===== src/rtl/fifo_regs_prog_th.sv =====
// Register FIFO with programmable almost-full/empty thresholds, flush and sticky errors; FWFT (0-cycle) or registered (1-cycle) read.
// Writes are dropped at full and reads at empty; optional high-water mark is built under FIFO_REGS_PEAK_EN.
module fifo_regs_prog_th #(
  parameter  int DW        = 32,
  parameter  int DEPTH     = 4,
  parameter  int FWFT_MODE = 1,
  localparam int CW        = $clog2(DEPTH + 1)
) (
  input  logic          clk,
  input  logic          rst_n,
  input  logic          wen,
  input  logic [DW-1:0] din,
  input  logic          ren,
  output logic [DW-1:0] dout,
  output logic          full,
  output logic          empty,
  output logic          almost_full,
  output logic          almost_empty,
  input  logic [CW-1:0] af_th,
  input  logic [CW-1:0] ae_th,
  input  logic          flush,
  output logic          overflow,
  output logic          underflow,
  input  logic          err_clr,
  output logic [CW-1:0] data_cnt,
  output logic [CW-1:0] peak_cnt
);

  localparam int PW = (DEPTH > 2) ? $clog2(DEPTH) : 1;

  logic [DW-1:0] mem_q [DEPTH];
  logic [DW-1:0] mem_d [DEPTH];
  logic [PW-1:0] wptr_q, wptr_d;
  logic [PW-1:0] rptr_q, rptr_d;
  logic [CW-1:0] cnt_q, cnt_d;
  logic          full_q, full_d;
  logic          empty_q, empty_d;
  logic          ovf_q, ovf_d;
  logic          udf_q, udf_d;
  logic          wr_acc, rd_acc;

  function automatic logic [PW-1:0] ptr_inc(input logic [PW-1:0] p);
    return (p == PW'(DEPTH - 1)) ? '0 : p + PW'(1);
  endfunction

  // Acceptance uses the registered flags, so same-edge read/write never unblock each other.
  assign wr_acc = wen & ~full_q & ~flush;
  assign rd_acc = ren & ~empty_q & ~flush;

  always_comb begin
    mem_d  = mem_q;
    wptr_d = wptr_q;
    rptr_d = rptr_q;
    cnt_d  = cnt_q;
    if (flush) begin
      wptr_d = '0;
      rptr_d = '0;
      cnt_d  = '0;
    end else begin
      if (wr_acc) begin
        mem_d[wptr_q] = din;
        wptr_d        = ptr_inc(wptr_q);
      end
      if (rd_acc) begin
        rptr_d = ptr_inc(rptr_q);
      end
      if (wr_acc && !rd_acc) begin
        cnt_d = cnt_q + CW'(1);
      end else if (rd_acc && !wr_acc) begin
        cnt_d = cnt_q - CW'(1);
      end
    end
    full_d  = (cnt_d == CW'(DEPTH));
    empty_d = (cnt_d == '0);
  end

  // Error flags: a new error in the same cycle as err_clr keeps the flag set.
  always_comb begin
    ovf_d = ovf_q & ~err_clr;
    udf_d = udf_q & ~err_clr;
    if (wen && full_q && !flush) begin
      ovf_d = 1'b1;
    end
    if (ren && empty_q && !flush) begin
      udf_d = 1'b1;
    end
  end

  always_ff @(posedge clk or negedge rst_n) begin
    if (!rst_n) begin
      wptr_q  <= '0;
      rptr_q  <= '0;
      cnt_q   <= '0;
      full_q  <= 1'b0;
      empty_q <= 1'b1;
      ovf_q   <= 1'b0;
      udf_q   <= 1'b0;
    end else begin
      wptr_q  <= wptr_d;
      rptr_q  <= rptr_d;
      cnt_q   <= cnt_d;
      full_q  <= full_d;
      empty_q <= empty_d;
      ovf_q   <= ovf_d;
      udf_q   <= udf_d;
    end
  end

  // Storage is deliberately not reset; contents are qualified by empty.
  always_ff @(posedge clk) begin
    mem_q <= mem_d;
  end

  generate
    if (FWFT_MODE != 0) begin : g_fwft
      assign dout = mem_q[rptr_q];
    end else begin : g_std
      logic [DW-1:0] dout_q, dout_d;

      always_comb begin
        dout_d = dout_q;
        if (rd_acc) begin
          dout_d = mem_q[rptr_q];
        end
      end

      always_ff @(posedge clk or negedge rst_n) begin
        if (!rst_n) begin
          dout_q <= '0;
        end else begin
          dout_q <= dout_d;
        end
      end

      assign dout = dout_q;
    end
  endgenerate

`ifdef FIFO_REGS_PEAK_EN
  logic [CW-1:0] peak_q, peak_d;

  always_comb begin
    peak_d = peak_q;
    if (flush || err_clr) begin
      peak_d = '0;
    end else if (cnt_d > peak_q) begin
      peak_d = cnt_d;
    end
  end

  always_ff @(posedge clk or negedge rst_n) begin
    if (!rst_n) begin
      peak_q <= '0;
    end else begin
      peak_q <= peak_d;
    end
  end

  assign peak_cnt = peak_q;
`else
  assign peak_cnt = '0;
`endif

  assign data_cnt     = cnt_q;
  assign full         = full_q;
  assign empty        = empty_q;
  assign overflow     = ovf_q;
  assign underflow    = udf_q;
  assign almost_full  = (cnt_q >= af_th);
  assign almost_empty = (cnt_q <= ae_th);

endmodule


===== config.mk =====
export PLATFORM = asap7
export DESIGN_NAME = fifo_regs_prog_th
export DESIGN_NICKNAME = d
export VERILOG_FILES = /design/src/rtl/fifo_regs_prog_th.sv
export SDC_FILE = /design/constraint.sdc
export NUM_CORES = 1
export LEC_CHECK = 0
export BUFFER_PORTS_ARGS = -buffer_cell BUFx2_ASAP7_75t_R
export CAP_MARGIN = 25
export CORE_MARGIN = 1.2
export CORE_UTILIZATION = 60
export CORNER = BC
export DETAILED_ROUTE_END_ITERATION = 10
export GPL_ROUTABILITY_DRIVEN = 0
export HOLD_SLACK_MARGIN = 3.0
export PLACE_DENSITY = 0.93
export SLEW_MARGIN = 40
export SYNTH_ARGS = -nofsm -noshare
export SYNTH_HDL_FRONTEND = slang
export SYNTH_SLANG_ARGS = --single-unit

===== constraint.sdc =====
# times in ps, capacitances in fF
create_clock -name clk -period 280 [get_ports clk]
set_input_delay 14 -clock clk [delete_from_list [all_inputs] [get_ports clk]]
set_output_delay 14 -clock clk [all_outputs]
set_load 5 [all_outputs]

==> run_results.csv <==
group,metric,value,unit
worst_setup_path,worst_path_max_delay_cell,"OA211x2",
worst_setup_path,endpoint_kind,"output port",
floorplanning,die_y,15.1,µm
layout,final_cells,1065,
clock_network,htreeDepth,4,
place,port_buffers,84,
floorplanning,rows,46,
worst_setup_path,start_kind,"flop",
floorplanning,die-area,228,µm²
timing,tightest_slew,156,ps
synth,yosys_most_used_dff,"DFFHQNx1",
timing,slew_headroom,51.2,%
synth,synth_seq_cells,139,
worst_setup_path,worstPathArrival,258,ps
place,place_ws,62.9,ps
synth,yosysWarnings,1,
global_routing,grt_pass1_vias,6838,
clock_network,numCtsBuffers,17,
timing,setup_viol,0,
place,hpwlAfterDp,1040,µm
detailed_routing,firstDrtPassIters,4,
worst_setup_path,worst-path-buf-inv,2,
detailed_routing,route.detailed.drc,0,
timing,fin_setup_tns,0,ps
global_routing,grt_pass1_wl,3080,µm
detailed_routing,vias_per_cell,6.60,
detailed_routing,vias,7033,
timing,hold_viol,0,
synth,yosysSeqAreaShare,42.8,%
clock_network,clkTransAtPathRegs,11,ps
global_routing,grt-ovfl-total,0,
synth,synth_top_area_share,38.5,%
layout,finalNetCount,1004,
detailed_routing,ant_nets,0,
worst_setup_path,worstPathRequired,266,ps
worst_setup_path,cp_cell_sequence,"BUFx6f -> OA211x2 -> AO21x1 -> BUFx2",
layout,drive_above_1_share,42.0,%
synth,synth_cell_type_count,34,
worst_setup_path,critPathKind,"reg -> out",
clock_network,cts_sinks,139,
synth,synth.largest_area_cell,"DFFHQNx1",
timing,skew,3.21,ps
clock_network,clockBufferDepth,2,
synth,synth_cells,749,
synth,synth_area_leaders,"DFFHQNx1, NOR2x1, AO21x1",
synth,synthArstFlopShare,7.91,%
worst_hold_path,worst_hold_path_type,"in -> reg",
timing,clock.fmax,3680,MHz
timing,drv_slew,0,
timing,period_share,97.2,%
run,drv_cap,0,
synth,netlist_area,97.0,µm²
clock_network,root_buffer,"BUFx4",
global_routing,grt_max_degree,85,
synth,avgSynthCellArea,0.129,µm²
floorplanning,initial_core_util,61.8,%
status,outcome,"complete, no violations",
global_routing,grt_usage,10.3,%
pwr,p_leak,69.5,nW
timing,rsz0062_at_grt,"false",
layout,area.growth.synth_to_final,20.7,%
timing,fin_crit,272,ps
timing,holdWs,5.24,ps
pwr,powerDensity,27800,nW/µm²
worst_setup_path,critical_path.max_fanout,84,
floorplanning,fp.coreArea,157,µm²
layout,diodes,0,
clock_network,insertion_delay,61,ps
floorplanning,io_pins,88,
place,dp.cells,889,
worst_setup_path,max_stage_delay,48,ps
timing,fin_ws,7.93,ps
detailed_routing,wl_per_cell,1.79,µm
detailed_routing,drt_iter0_drc,180,
worst_setup_path,crit_family,"compound AO/OA/AOI/OAI gates",
pwr,irDropWorstVdd,7.45,mV
detailed_routing,routed_wl,1910,µm
clock_network,cts_tree,"built",
floorplanning,die_x,15.1,µm
-- cell usage in the layout, fill, tap and decap left out, drive strengths merged, types with 2 or more instances in the layout --
cell,n
BUF,269
AO21,196
NOR2,157
DFFHQN,128
INV,82
NAND2,34
OA211,33
DFFASRHQN,11
TIEHI,11
OA21,8
AND3,6
AND2,5
AND5,5
OR4,4
OR2,3
MAJ,3
OR3,3
AO32,3
TIELO,3
AOI21,2
-- what timing repair did --
item                       4_1_cts  5_1_grt
hold endpoints to repair       150        0
setup endpoints to repair        0       32
gates resized for setup          0        1
setup buffers                    0        0
hold buffers                   144        0
-- synth_stat cells, drive strengths merged (2+ instances only) --
master / count
OA21: 8
DFFASRHQN: 11
DFFHQN: 128
OR2: 3
AO32: 3
OR3: 3
MAJ: 3
AND5: 5
OR4: 4
AND3: 6
BUF: 59
NOR2: 157
AOI21: 2
NAND2: 34
AND2: 5
OA211: 33
INV: 80
AO21: 196
-- report_power, final --
group / internal (mW) / switching, mW / total (mW) / leakage, nW
logic: 0.589 / 0.493 / 1.08 / 44.2
clock network: 0.550 / 0.287 / 0.837 / 5.33
registers: 1.14 / 0.196 / 1.33 / 20.0
-- layer usage --
layer,global-route usage (%),routed length (µm),vias up
M7,0,0,-
M6,0,0,0
M5,3.69,78,0
M4,2.87,173,78
M3,21.9,985,430
M2,21.2,668,3672
M1,-,-,2853
-- through the flow --
stage / util (%) / cell area (µm²) / power [mW]
2_1_floorplan: - / 97.5 / 2.16
3_3_place_gp: 64.2 / 101 / 2.29
3_5_place_dp: 64.2 / 101 / 2.30
4_1_cts: 74.6 / 117 / 3.23
5_1_grt: 74.6 / 117 / 3.33
6_report: 74.6 / 117 / 3.25
-- worst register-to-register path, delay by kind of cell, from the launching register on --
family                 cells  stage delay (ps)
flip-flops                 1               56
AO/OA/AOI/OAI              1               18
buffers and inverters      3               77
AND/OR/NAND/NOR            2               79
-- worst paths after layout --
| kind | startpoint | endpoint | slack (ps) | cells after the start |
|---|---|---|---|---|
| worst min register to register | mem_q[44] | mem_q[44] | 49 | 2 |
| worst min-delay path | din[29] | mem_q[61] | 5 | 5 |
| max in group asynchronous | rst_n | empty | 241 | 6 |
| worst max register to register | wptr_q[0] | mem_q[92] | 46 | 6 |
| worst max-delay path | rptr_q[0] | dout[31] | 8 | 4 |
| min in group asynchronous | rst_n | underflow | 10 | 6 |
-- kinds of logic after synthesis --
kind of cell	Yosys count	share of synthesized area, %
simple gates	217	20.5
buf+inv	139	10.7
xor+xnor	1	0.165
other cells	2	0.0902
flops	139	42.8
fa+ha+maj	3	0.406
compound gates	248	25.3
-- state kept, by name, indices dropped and copies added (netlist names) --
name / count
wptr_q: 2
empty: 1
underflow: 1
overflow: 1
full: 1
data_cnt: 3
mem_q: 128
rptr_q: 2
-- final cells by class --
cell class	count	area, µm²
multi-input combinational	469	45.0
sequential	139	41.5
fill	621	39.9
timing repair buffer	239	17.9
clock buffer	30	5.60
inverter	80	3.59
tap	92	2.68
tie	14	0.612
clock inverter	2	0.146
(Power assumes the default switching activity.)
